**config.mk**
```make
export PLATFORM = asap7
export DESIGN_NAME = mips_instr_encoder_flat
export DESIGN_NICKNAME = d
export VERILOG_FILES = /design/src/rtl/mips_instr_encoder_if.sv /design/src/rtl/mips_instr_encoder.sv /design/src/flat_wrapper.sv
export SDC_FILE = /design/constraint.sdc
export NUM_CORES = 1
export LEC_CHECK = 0
export BUFFER_PORTS_ARGS = -buffer_cell BUFx4_ASAP7_75t_R
export CELL_PAD_IN_SITES_DETAIL_PLACEMENT = 1
export CELL_PAD_IN_SITES_GLOBAL_PLACEMENT = 1
export CORE_MARGIN = 1.5
export CORE_UTILIZATION = 46
export CORNER = TC
export CTS_BUF_LIST = BUFx16f_ASAP7_75t_R
export DETAILED_ROUTE_END_ITERATION = 7
export GPL_TIMING_DRIVEN = 1
export PLACE_DENSITY_LB_ADDON = 0.1
export SLEW_MARGIN = 20
export SYNTH_ARGS = -nofsm -noshare
export SYNTH_HDL_FRONTEND = slang
export SYNTH_SLANG_ARGS = --single-unit
```
**constraint.sdc**
```tcl
# times in ps, capacitances in fF
create_clock -name clk -period 550 [get_ports clk]
set_input_delay 55 -clock clk [delete_from_list [all_inputs] [get_ports clk]]
set_output_delay 55 -clock clk [all_outputs]
set_load 1 [all_outputs]
```
**src/rtl/mips_instr_encoder_if.sv**
```systemverilog
// Request/instruction stream bundle between the encoder and its producer/consumer.
interface mips_instr_encoder_if #(
  parameter int unsigned CNT_W = 16
);
  logic             req_valid;
  logic             req_ready;
  logic [2:0]       req_op;
  logic [4:0]       req_rs;
  logic [4:0]       req_rt;
  logic [4:0]       req_rd;
  logic [4:0]       req_shamt;
  logic [5:0]       req_funct;
  logic [15:0]      req_imm;
  logic             instr_valid;
  logic             instr_ready;
  logic [31:0]      instr;
  logic             illegal;
  logic [CNT_W-1:0] instr_count;

  modport slave (
    input  req_valid, req_op, req_rs, req_rt, req_rd, req_shamt, req_funct, req_imm,
    input  instr_ready,
    output req_ready, instr_valid, instr, illegal, instr_count
  );

  modport master (
    output req_valid, req_op, req_rs, req_rt, req_rd, req_shamt, req_funct, req_imm,
    output instr_ready,
    input  req_ready, instr_valid, instr, illegal, instr_count
  );
endinterface

```
**src/rtl/mips_instr_encoder.sv**
```systemverilog
// Encodes lw/sw/beq/R-type field requests into 32-bit MIPS words and streams
// them out through a small FIFO with a popped-word counter.
module mips_instr_encoder #(
  parameter int unsigned DEPTH = 4,
  parameter int unsigned CNT_W = 16
) (
  input  logic                 clk,
  input  logic                 reset_n,
  input  logic                 flush,
  mips_instr_encoder_if.slave  bus
);
  localparam int unsigned PTR_W = $clog2(DEPTH);
  localparam int unsigned OCC_W = $clog2(DEPTH + 1);

  logic [31:0]      r_mem [DEPTH];
  logic [PTR_W-1:0] r_wr_ptr;
  logic [PTR_W-1:0] r_rd_ptr;
  logic [OCC_W-1:0] r_occ;
  logic             r_illegal;
  logic [CNT_W-1:0] r_instr_count;

  logic        w_full;
  logic        w_empty;
  logic        w_accept;
  logic        w_push;
  logic        w_pop;
  logic [31:0] w_word;

  assign w_full   = (r_occ == OCC_W'(DEPTH));
  assign w_empty  = (r_occ == '0);
  assign w_accept = bus.req_valid && bus.req_ready;
  assign w_push   = w_accept && !bus.req_op[2];
  assign w_pop    = !w_empty && bus.instr_ready && !flush;

  assign bus.req_ready   = !w_full && !flush;
  assign bus.instr_valid = !w_empty;
  assign bus.instr       = w_empty ? 32'h0 : r_mem[r_rd_ptr];
  assign bus.illegal     = r_illegal;
  assign bus.instr_count = r_instr_count;

  // Field packing; op[2] requests never reach the FIFO so only op[1:0] matters here.
  always_comb begin
    w_word = '0;
    case (bus.req_op[1:0])
      2'b00:   w_word = {6'b100011, bus.req_rs, bus.req_rt, bus.req_imm};
      2'b01:   w_word = {6'b101011, bus.req_rs, bus.req_rt, bus.req_imm};
      2'b10:   w_word = {6'b000100, bus.req_rs, bus.req_rt, bus.req_imm};
      default: w_word = {6'b000000, bus.req_rs, bus.req_rt, bus.req_rd,
                         bus.req_shamt, bus.req_funct};
    endcase
  end

  always_ff @(posedge clk or negedge reset_n) begin
    if (!reset_n) begin
      for (int i = 0; i < int'(DEPTH); i++) r_mem[i] <= '0;
      r_wr_ptr      <= '0;
      r_rd_ptr      <= '0;
      r_occ         <= '0;
      r_illegal     <= 1'b0;
      r_instr_count <= '0;
    end else begin
      r_illegal <= w_accept && bus.req_op[2];
      if (w_pop) r_instr_count <= r_instr_count + CNT_W'(1);
      if (flush) begin
        r_wr_ptr <= '0;
        r_rd_ptr <= '0;
        r_occ    <= '0;
      end else begin
        if (w_push) begin
          r_mem[r_wr_ptr] <= w_word;
          r_wr_ptr        <= r_wr_ptr + PTR_W'(1);
        end
        if (w_pop) r_rd_ptr <= r_rd_ptr + PTR_W'(1);
        r_occ <= r_occ + OCC_W'(w_push) - OCC_W'(w_pop);
      end
    end
  end
endmodule

```
**src/flat_wrapper.sv**
```systemverilog
// flat-port wrapper written by rule: the top's interface ports become plain ports
module mips_instr_encoder_flat 
#(
  parameter int unsigned DEPTH = 4,
  parameter int unsigned CNT_W = 16
)
  (clk, reset_n, flush, bus_req_valid, bus_req_op, bus_req_rs, bus_req_rt, bus_req_rd, bus_req_shamt, bus_req_funct, bus_req_imm, bus_instr_ready, bus_req_ready, bus_instr_valid, bus_instr, bus_illegal, bus_instr_count);
  mips_instr_encoder_if #(.CNT_W(CNT_W)) bus_i ();
  input  logic clk;
  input  logic reset_n;
  input  logic flush;
  input wire logic [$bits(bus_i.req_valid)-1:0] bus_req_valid;
  input wire logic [$bits(bus_i.req_op)-1:0] bus_req_op;
  input wire logic [$bits(bus_i.req_rs)-1:0] bus_req_rs;
  input wire logic [$bits(bus_i.req_rt)-1:0] bus_req_rt;
  input wire logic [$bits(bus_i.req_rd)-1:0] bus_req_rd;
  input wire logic [$bits(bus_i.req_shamt)-1:0] bus_req_shamt;
  input wire logic [$bits(bus_i.req_funct)-1:0] bus_req_funct;
  input wire logic [$bits(bus_i.req_imm)-1:0] bus_req_imm;
  input wire logic [$bits(bus_i.instr_ready)-1:0] bus_instr_ready;
  output wire logic [$bits(bus_i.req_ready)-1:0] bus_req_ready;
  output wire logic [$bits(bus_i.instr_valid)-1:0] bus_instr_valid;
  output wire logic [$bits(bus_i.instr)-1:0] bus_instr;
  output wire logic [$bits(bus_i.illegal)-1:0] bus_illegal;
  output wire logic [$bits(bus_i.instr_count)-1:0] bus_instr_count;
  assign bus_i.req_valid = bus_req_valid;
  assign bus_i.req_op = bus_req_op;
  assign bus_i.req_rs = bus_req_rs;
  assign bus_i.req_rt = bus_req_rt;
  assign bus_i.req_rd = bus_req_rd;
  assign bus_i.req_shamt = bus_req_shamt;
  assign bus_i.req_funct = bus_req_funct;
  assign bus_i.req_imm = bus_req_imm;
  assign bus_i.instr_ready = bus_instr_ready;
  assign bus_req_ready = bus_i.req_ready;
  assign bus_instr_valid = bus_i.instr_valid;
  assign bus_instr = bus_i.instr;
  assign bus_illegal = bus_i.illegal;
  assign bus_instr_count = bus_i.instr_count;
  mips_instr_encoder #(.DEPTH(DEPTH), .CNT_W(CNT_W)) u_core (.clk(clk), .reset_n(reset_n), .flush(flush), .bus(bus_i));
endmodule
```
==> results of run 1 <==
## final cells by class
cell class | count | area [µm²]
clock buffer | 17 | 5.453
clock inverter | 14 | 1.006
fill | 1739 | 110.2
inverter | 105 | 4.636
multi-input combinational | 504 | 53.45
sequential | 140 | 53.07
tap | 116 | 3.383
tie | 141 | 6.167
timing repair buffer | 122 | 12.98
## stage by stage
step                setup WS [ps]    util  hold slack (ps)  cell area (µm²)
global route                129.0  0.5599            6.609            140.1
detailed placement          172.0  0.5303            56.98            132.7
CTS                         136.7  0.5561            19.10            139.2
floorplan                   219.8       -            33.84            124.4
global placement            175.9  0.5291            56.37            132.4
finish                      140.7  0.5599            9.888            140.1
## path summary, 6_finish.rpt
check / startpoint / to / slack, ps / cells after the start
max reg2reg: u_core.r_occ[1]$_DFF_PN0_ / u_core.r_mem[33]$_DFFE_PN0P_ / 172 / 6
max: u_core.r_occ[1]$_DFF_PN0_ / bus_instr[0] / 141 / 5
min: reset_n / u_core.bus.instr_count[6]$_DFFE_PN0P_ / 10 / 2
min in group clk: flush / u_core.r_occ[1]$_DFF_PN0_ / 21 / 2
min reg2reg: u_core.r_mem[28]$_DFFE_PN0P_ / u_core.r_mem[28]$_DFFE_PN0P_ / 57 / 1
max in group asynchronous: reset_n / u_core.r_wr_ptr[0]$_DFFE_PN0P_ / 367 / 5
## power groups by stage
stage               Combinational, mW  Sequential, mW  Clock (mW)
floorplan                       0.350           0.393           0
global placement                0.479           0.401           0
detailed placement              0.482           0.402           0
CTS                             0.483           0.398       0.362
global route                    0.507           0.402       0.373
finish                          0.483           0.397       0.362
## layout by cell type (no fill, tap or decap), types with 6 or more instances in the layout
| master | count |
|---|---|
| AOI21x1 | 59 |
| TIEHIx1 | 140 |
| OA21x2 | 75 |
| AND5x1 | 12 |
| AND4x1 | 60 |
| AO21x1 | 47 |
| INVx1 | 103 |
| OR5x1 | 52 |
| BUFx16f | 17 |
| OA211x2 | 60 |
| AND2x2 | 9 |
| OR4x1 | 9 |
| XNOR2x1 | 6 |
| NAND2x1 | 62 |
| BUFx4 | 99 |
| BUFx3 | 17 |
| INVx2 | 8 |
| OR2x2 | 6 |
| XNOR2x2 | 11 |
| AND3x1 | 20 |
| DFFASRHQNx1 | 140 |
## layer usage
layer	global-route usage	vias up
M1	-	3228
M2	0.2413	5339
M3	0.2052	597
M4	0.02221	76
M5	0.02087	0
M6	0	0
M7	0	-
## flip-flops by register name, indices dropped and copies added, names as in the netlist
signal,cells
u_core.bus.instr_count,16
u_core.r_mem,116
u_core.r_rd_ptr,2
u_core.bus.illegal,1
u_core.r_occ,3
u_core.r_wr_ptr,2
## cells by family (layout without fill, tap and decap cells)
group | Yosys count | in the layout
AND/OR/NAND/NOR | 239 | 239
AO/OA/AOI/OAI | 247 | 247
other | 2 | 141
buffers and inverters | 199 | 258
XOR/XNOR | 17 | 17
adder cells (fa/ha/maj) | 1 | 1
flip-flops | 140 | 140
## timing repair
action	CTS	global route
hold buffers	0	1
endpoints found under the setup margin	0	0
resized for setup	0	0
hold endpoints to repair	0	8
==> flow_metrics.env, run 1 <==
export IMPL_drt_vias_per_instance=7.972
export IMPL_intPower_mw=0.8262
export IMPL_drt_m2_wl_um=1157
export IMPL_crit_slowest_cell="DFFASRHQNx1"
export IMPL_drt_first_pass_iters=4
export IMPL_via_count=9240
export IMPL_htreeDepth=4
export IMPL_crit_arrival_ps=354
export IMPL_netlist_top_cells_area="DFFASRHQNx1, OA21x2, OA211x2, AOI21x1, AND4x1"
export IMPL_wl_per_cell_um=2.635
export IMPL_diodes=0
export IMPL_comb_power_share=0.389
export IMPL_finalNonFillerCells=1159
export IMPL_timing_fmax_mhz=2443
export IMPL_clkSinkCount=140
export IMPL_hold_path_class="in -> async"
export IMPL_grt_pass1_wl_um=4675
export IMPL_rsz0062_at_grt="no"
export IMPL_io_pins=101
export IMPL_cts_clk_slew_worst_paths_ps=13
export IMPL_synthCells=845
export IMPL_ys_warn_count=1
export IMPL_num_rows=58
export IMPL_grt_max_degree=89
export IMPL_antenna_left=0
export IMPL_crit_buf_inv=3
export IMPL_outcome="completed"
export IMPL_crit_path_max_fanout=20
export IMPL_critPathMaxStageDelay_ps=81
export IMPL_initial_core_util=0.4726
export IMPL_finalSetupTns_ps=0
export IMPL_ys_seq_area_frac=0.4486
export IMPL_hold_viol=0
export IMPL_top_layer="M5"
export IMPL_nets=1082
export IMPL_slew_violations=0
export IMPL_netSwitchingFraction=0.3346
export IMPL_cts_root_buf="BUFx16f"
export IMPL_path_class="reg -> out"
export IMPL_critPathCaptureType="output pin"
export IMPL_layout_drive_gt1_share=0.3058
export IMPL_setup_viol=0
export IMPL_synth_common_cells="DFFASRHQNx1, INVx1, BUFx2"
export IMPL_grt_pass1_vias=8523
export IMPL_synth_fa_ha_area_frac=0.001725
export IMPL_pwr_share_clk=0.291
export IMPL_grt_usage=0.1004
export IMPL_synth_xor_area_frac=0.02379
export IMPL_crit_chain="AND3x2 > INVx1 > BUFx3 > OA21x2 > BUFx4"
export IMPL_synth_simple_area_share=0.2018
export IMPL_synthArstFlopShare=1.000
export IMPL_slew_headroom=0.3134
export IMPL_drcViolationCount=0
export IMPL_p_total_mw=1.242
export IMPL_irDropWorstVdd_mv=3.737
export IMPL_syn_to_final_growth_pct=18.46
export IMPL_cp_top_family="buffers and inverters"
export IMPL_insertion_delay_ps=60
export IMPL_p_leak_nw=107.5
export IMPL_yosysMostFrequentCell="DFFASRHQNx1"
export IMPL_post_route_min_period_ps=409.4
export IMPL_synth_area_um2=118.3
export IMPL_worstSetupStartpointType="register"
export IMPL_synth_compound_area_frac=0.2246
export IMPL_dp_hpwl_um=1830
export IMPL_die_x_um=19.04
export IMPL_route_m4_wl_um=295
export IMPL_synth_cell_types=30
export IMPL_ys_ff_latch=140
export IMPL_postCtsSetupRepairBufs=0
export IMPL_fin_crit_sh=0.7443
export IMPL_cts_tree="built"
export IMPL_die_h_um=19.04
export IMPL_tightest_slew_ps=219.7
export IMPL_grt_overflow=0
export IMPL_core_um2=250.3
export IMPL_critical_path_required_ps=495
export IMPL_yosysTopAreaCell="DFFASRHQNx1"
export IMPL_route_m3_wl_um=1527
export IMPL_synth_comb_area_leader="compound AO/OA/AOI/OAI gates"
export IMPL_fin_worst_skew_ps=6.044
export IMPL_drv_cap=0
export IMPL_powerDensity_nw_per_um2=8861
export IMPL_cts_max_path_buffers=2
export IMPL_placedCellCount=1125
export IMPL_gp_congestion=0.5378
export IMPL_numCtsBuffers=17
export IMPL_synthFlopType="DFFASRHQNx1"
export IMPL_finalWirelength_um=3054
export IMPL_synth_top_area_share=0.4486
export IMPL_dieArea_um2=362.4
export IMPL_pwr_share_seq=0.320
export IMPL_initialDrtViolationCount=219
export IMPL_avgSynthCellArea_um2=0.1400
export IMPL_portBuffers=99
export IMPL_switchingPower_mw=0.4154
Power figures use the tool's default switching activity.
==> run 2: changes to the inputs <==
Clock period 550 ps to 390 ps, I/O delays scaled along.
==> flow_metrics.env, run 2 (synthesized netlist as in run 1, its figures left out) <==
export IMPL_finalSetupTns_ps=0
export IMPL_grt_pass1_wl_um=4733
export IMPL_hold_path_class="in -> reg"
export IMPL_gp_congestion=0.5327
export IMPL_path_class="reg -> out"
export IMPL_crit_slowest_cell="OA211x2"
export IMPL_crit_buf_inv=2
export IMPL_layout_common_cells="DFFASRHQNx1, TIEHIx1, INVx1"
export IMPL_drt_first_pass_iters=4
export IMPL_slew_headroom=0.4386
export IMPL_crit_chain="BUFx6f > OA211x2 > OA21x2 > BUFx4"
export IMPL_layout_drive_gt1_share=0.3073
export IMPL_fin_ws_ps=22.89
export IMPL_cts_clk_slew_worst_paths_ps=12
export IMPL_num_rows=58
export IMPL_io_pins=101
export IMPL_powerDensity_nw_per_um2=12500
export IMPL_outcome="completed"
export IMPL_timing_fmax_mhz=2724
export IMPL_crit_path_max_fanout=80
export IMPL_largest_reg_flops=116
export IMPL_cp_top_family="compound AO/OA/AOI/OAI gates"
export IMPL_via_count=9259
export IMPL_die_x_um=19.04
export IMPL_critPathCaptureType="output pin"
export IMPL_fin_crit_sh=0.9413
export IMPL_cts_root_buf="BUFx16f"
export IMPL_critPathMaxStageDelay_ps=65
export IMPL_finalWirelength_um=3075
export IMPL_drt_vias_per_instance=7.954
export IMPL_drv_cap=0
export IMPL_core_um2=250.3
export IMPL_dp_hpwl_um=1886
export IMPL_die_h_um=19.04
export IMPL_diodes=0
export IMPL_grt_overflow=0
export IMPL_grt_max_degree=81
export IMPL_setup_viol=0
export IMPL_postCtsSetupRepairBufs=0
export IMPL_nets=1086
export IMPL_route_m4_wl_um=332
export IMPL_drcViolationCount=0
export IMPL_slew_violations=0
export IMPL_initialDrtViolationCount=230
export IMPL_crit_arrival_ps=328
export IMPL_cts_tree="built"
export IMPL_tightest_slew_ps=179.6
export IMPL_cts_max_path_buffers=2
export IMPL_p_leak_nw=107.8
export IMPL_antenna_left=0
export IMPL_syn_to_final_growth_pct=18.46
export IMPL_clkSinkCount=140
export IMPL_numCtsBuffers=17
export IMPL_drt_m2_wl_um=1133
export IMPL_wl_per_cell_um=2.642
export IMPL_critical_path_required_ps=351
export IMPL_dieArea_um2=362.4
export IMPL_fillers=1782
export IMPL_fin_worst_skew_ps=8.438
export IMPL_post_route_min_period_ps=367.1
export IMPL_htreeDepth=4
export IMPL_grt_usage=0.1018
export IMPL_rsz0062_at_grt="no"
export IMPL_route_m3_wl_um=1525
export IMPL_top_register="u_core.r_mem"
export IMPL_initial_core_util=0.4726
export IMPL_portBuffers=99
export IMPL_irDropWorstVdd_mv=5.438
export IMPL_insertion_delay_ps=62
export IMPL_grt_pass1_vias=8667
export IMPL_worstSetupStartpointType="register"
export IMPL_hold_viol=0
export IMPL_place_ws_ps=61.93
run 2: cell types whose count changed in the layout (fill, tap and decap cells not counted), sizes merged:
cell | before | now
BUF | 139 | 143
INV | 119 | 120
run 2: what timing repair did:
action                                  in CTS  in global routing
endpoints found under the setup margin       0                 29
hold buffers                                 0                  1
resized for setup                            0                  1
endpoints found under the hold margin        0                  1
run 2: metrics by stage:
stage | util | std cells | hold WS, ps | area (µm²) | total power, mW
final | 0.5599 | 1164 | 2.135 | 140.1 | 1.751
after global routing | 0.5599 | 1164 | 2.479 | 140.1 | 1.812
after CTS | 0.5595 | 1163 | 1.620 | 140.1 | 1.761
after detailed placement | 0.5336 | 1131 | 57.23 | 133.6 | 1.251
after global placement | 0.5336 | 1131 | 56.27 | 133.6 | 1.244
after floorplan | - | 984 | 17.84 | 124.4 | 1.047
run 2: layer usage:
layer,vias up,share of wire,track usage
M7,-,0,0
M6,0,0,0
M5,0,0.027,0.02494
M4,84,0.11,0.02808
M3,643,0.50,0.2057
M2,5292,0.37,0.2388
M1,3240,-,-
run 2: worst reg2reg max path: stages, from the launching register on:
cell         delay [ps]
DFFASRHQNx1          79
AND3x2               43
INVx1                18
AO21x1               30
AND3x1               28
FAx1                 27
XNOR2x2              42
XNOR2x2              29
AND2x2               19
run 2: path summary, 6_finish.rpt:
kind / start / slack (ps) / to / depth (start not counted)
worst max-delay path: u_core.r_rd_ptr[0]$_DFFE_PN0P_ / 23 / bus_instr[23] / 4
worst min-delay path: flush / 2 / u_core.r_occ[1]$_DFF_PN0_ / 2
worst max register to register: u_core.r_occ[0]$_DFF_PN0_ / 53 / u_core.r_occ[2]$_DFF_PN0_ / 8
worst min register to register: u_core.r_mem[29]$_DFFE_PN0P_ / 57 / u_core.r_mem[29]$_DFFE_PN0P_ / 1
max in group asynchronous: reset_n / 253 / u_core.r_mem[44]$_DFFE_PN0P_ / 3
min in group asynchronous: reset_n / 11 / u_core.r_occ[0]$_DFF_PN0_ / 2
run 2: cell type report:
type                            instances  area, µm²  share of cell area
Tie cell                              141      6.167             0.04401
Timing Repair Buffer                  126      12.92             0.09218
Multi-Input combinational cell        504      53.45              0.3814
Inverter                              105      4.651             0.03319
Clock buffer                           17      5.453             0.03891
Sequential cell                       140      53.07              0.3787
Clock inverter                         15      1.050            0.007491
Tap cell                              116      3.383             0.02414
run 2: where the power goes:
group	total [mW]	internal, mW	switching (mW)
logic	0.681	0.369	0.312
registers	0.560	0.488	0.0721
clock network	0.510	0.310	0.200
total	1.75	1.17	0.584
==> run 3: changes to the inputs <==
Clock period 390 ps to 360 ps, I/O delays scaled along.
==> flow_metrics.env, run 3 (synthesized netlist as in run 1, its figures left out) <==
export IMPL_antenna_left=0
export IMPL_diodes=0
export IMPL_p_total_mw=1.937
export IMPL_num_rows=58
export IMPL_crit_chain="BUFx24 > NAND2x1 > OA211x2 > OA21x2 > BUFx4"
export IMPL_gp_congestion=0.5392
export IMPL_core_um2=250.3
export IMPL_htreeDepth=4
export IMPL_grt_pass1_wl_um=4665
export IMPL_die_x_um=19.04
export IMPL_fin_ws_ps=-17.58
export IMPL_path_class="reg -> out"
export IMPL_largest_reg_flops=116
export IMPL_syn_to_final_growth_pct=19.66
export IMPL_clkSinkCount=140
export IMPL_fin_crit_sh=1.049
export IMPL_hold_viol=0
export IMPL_insertion_delay_ps=62
export IMPL_cts_clk_slew_worst_paths_ps=15
export IMPL_layout_drive_gt1_share=0.3162
export IMPL_p_leak_nw=109.3
export IMPL_grt_overflow=0
export IMPL_initial_core_util=0.4726
export IMPL_finalWirelength_um=3010
export IMPL_outcome="finished, violations left"
export IMPL_via_count=9165
export IMPL_crit_slowest_cell="DFFASRHQNx1"
export IMPL_post_route_min_period_ps=377.6
export IMPL_slew_violations=0
export IMPL_critical_path_required_ps=324
export IMPL_slew_headroom=0.3964
export IMPL_dp_hpwl_um=1902
export IMPL_initialDrtViolationCount=223
export IMPL_tightest_slew_ps=193.2
export IMPL_timing_fmax_mhz=2648
export IMPL_drt_vias_per_instance=7.840
export IMPL_cts_max_path_buffers=2
export IMPL_drv_cap=0
export IMPL_nets=1091
export IMPL_drt_first_pass_iters=4
export IMPL_die_h_um=19.04
export IMPL_crit_path_max_fanout=118
export IMPL_rsz0062_at_grt="no"
export IMPL_dieArea_um2=362.4
export IMPL_worstSetupStartpointType="register"
export IMPL_io_pins=101
export IMPL_critPathCaptureType="output pin"
export IMPL_numCtsBuffers=17
export IMPL_drcViolationCount=0
export IMPL_cts_root_buf="BUFx16f"
export IMPL_portBuffers=99
export IMPL_grt_max_degree=119
export IMPL_crit_arrival_ps=342
export IMPL_cts_tree="built"
export IMPL_powerDensity_nw_per_um2=13690
export IMPL_setup_viol=9
export IMPL_wl_per_cell_um=2.575
export IMPL_placed_area_um2=133.9
export IMPL_critPathMaxStageDelay_ps=67
export IMPL_top_register="u_core.r_mem"
export IMPL_fin_worst_skew_ps=7.797
export IMPL_layout_common_cells="DFFASRHQNx1, TIEHIx1, INVx1"
export IMPL_irDropWorstVdd_mv=6.082
export IMPL_grt_pass1_vias=8491
export IMPL_violations="setup timing"
export IMPL_design_area_um2=141.6
export IMPL_reg2reg_slack_ps=34
export IMPL_hold_path_class="in -> async"
export IMPL_grt_usage=0.1002
-- run 3: through the flow --
stage	hold slack (ps)	cells	util	TNS [ps]	worst slack, ps
final	4.731	1169	0.5655	-112.1	-17.58
after global routing	13.30	1169	0.5655	0	9.959
after CTS	0.5946	1168	0.5643	0	19.08
after detailed placement	56.85	1135	0.5349	0	42.77
after global placement	56.94	1135	0.5349	0	43.92
after floorplan	14.84	984	-	0	29.82
-- run 3: critical path: cells and delay by family (launching register included) --
kind            cells  cell delay, ps
flops               1              67
buf+inv             2              68
simple gates        1              42
compound gates      2              56
-- run 3: metal layers --
layer	vias to the layer above	wire (µm)	track usage
M2	5272	1137	0.2385
M5	0	74	0.02142
M6	0	0	0
M1	3250	-	-
M3	561	1515	0.2043
M7	-	0	0
M4	82	283	0.02455
-- run 3: cell type report --
cell class / instances / area [µm²]
flip-flops and latches: 140 / 53.07
inverters: 105 / 4.636
clock inverters: 15 / 1.823
tie cells: 141 / 6.167
clock buffers: 17 / 5.453
fillers: 1733 / 108.8
well taps: 116 / 3.383
multi-input cells: 504 / 53.68
repair buffers: 131 / 13.34
-- run 3: power breakdown --
part	switching, mW	internal (mW)
clock network	0.238	0.344
logic	0.343	0.408
registers	0.0758	0.528
-- run 3: final timing paths --
kind                                                     start                               endpoint  depth (start not counted)
worst min-delay path                                   reset_n  u_core.bus.instr_count[6]$_DFFE_PN0P_                          2
min in group clk                                         flush              u_core.r_occ[1]$_DFF_PN0_                          3
worst max register to register       u_core.r_occ[2]$_DFF_PN0_              u_core.r_occ[2]$_DFF_PN0_                          8
worst min register to register    u_core.r_mem[28]$_DFFE_PN0P_           u_core.r_mem[28]$_DFFE_PN0P_                          1
worst max-delay path            u_core.r_rd_ptr[0]$_DFFE_PN0P_                          bus_instr[13]                          5
max in group asynchronous                              reset_n            u_core.r_mem[7]$_DFFE_PN0P_                          3
-- run 3: timing repair --
item / CTS / global route
resized for setup: 0 / 4
endpoints found under the hold margin: 2 / 1
setup endpoints to repair: 0 / 16
setup buffers: 0 / 0
hold buffers: 1 / 1
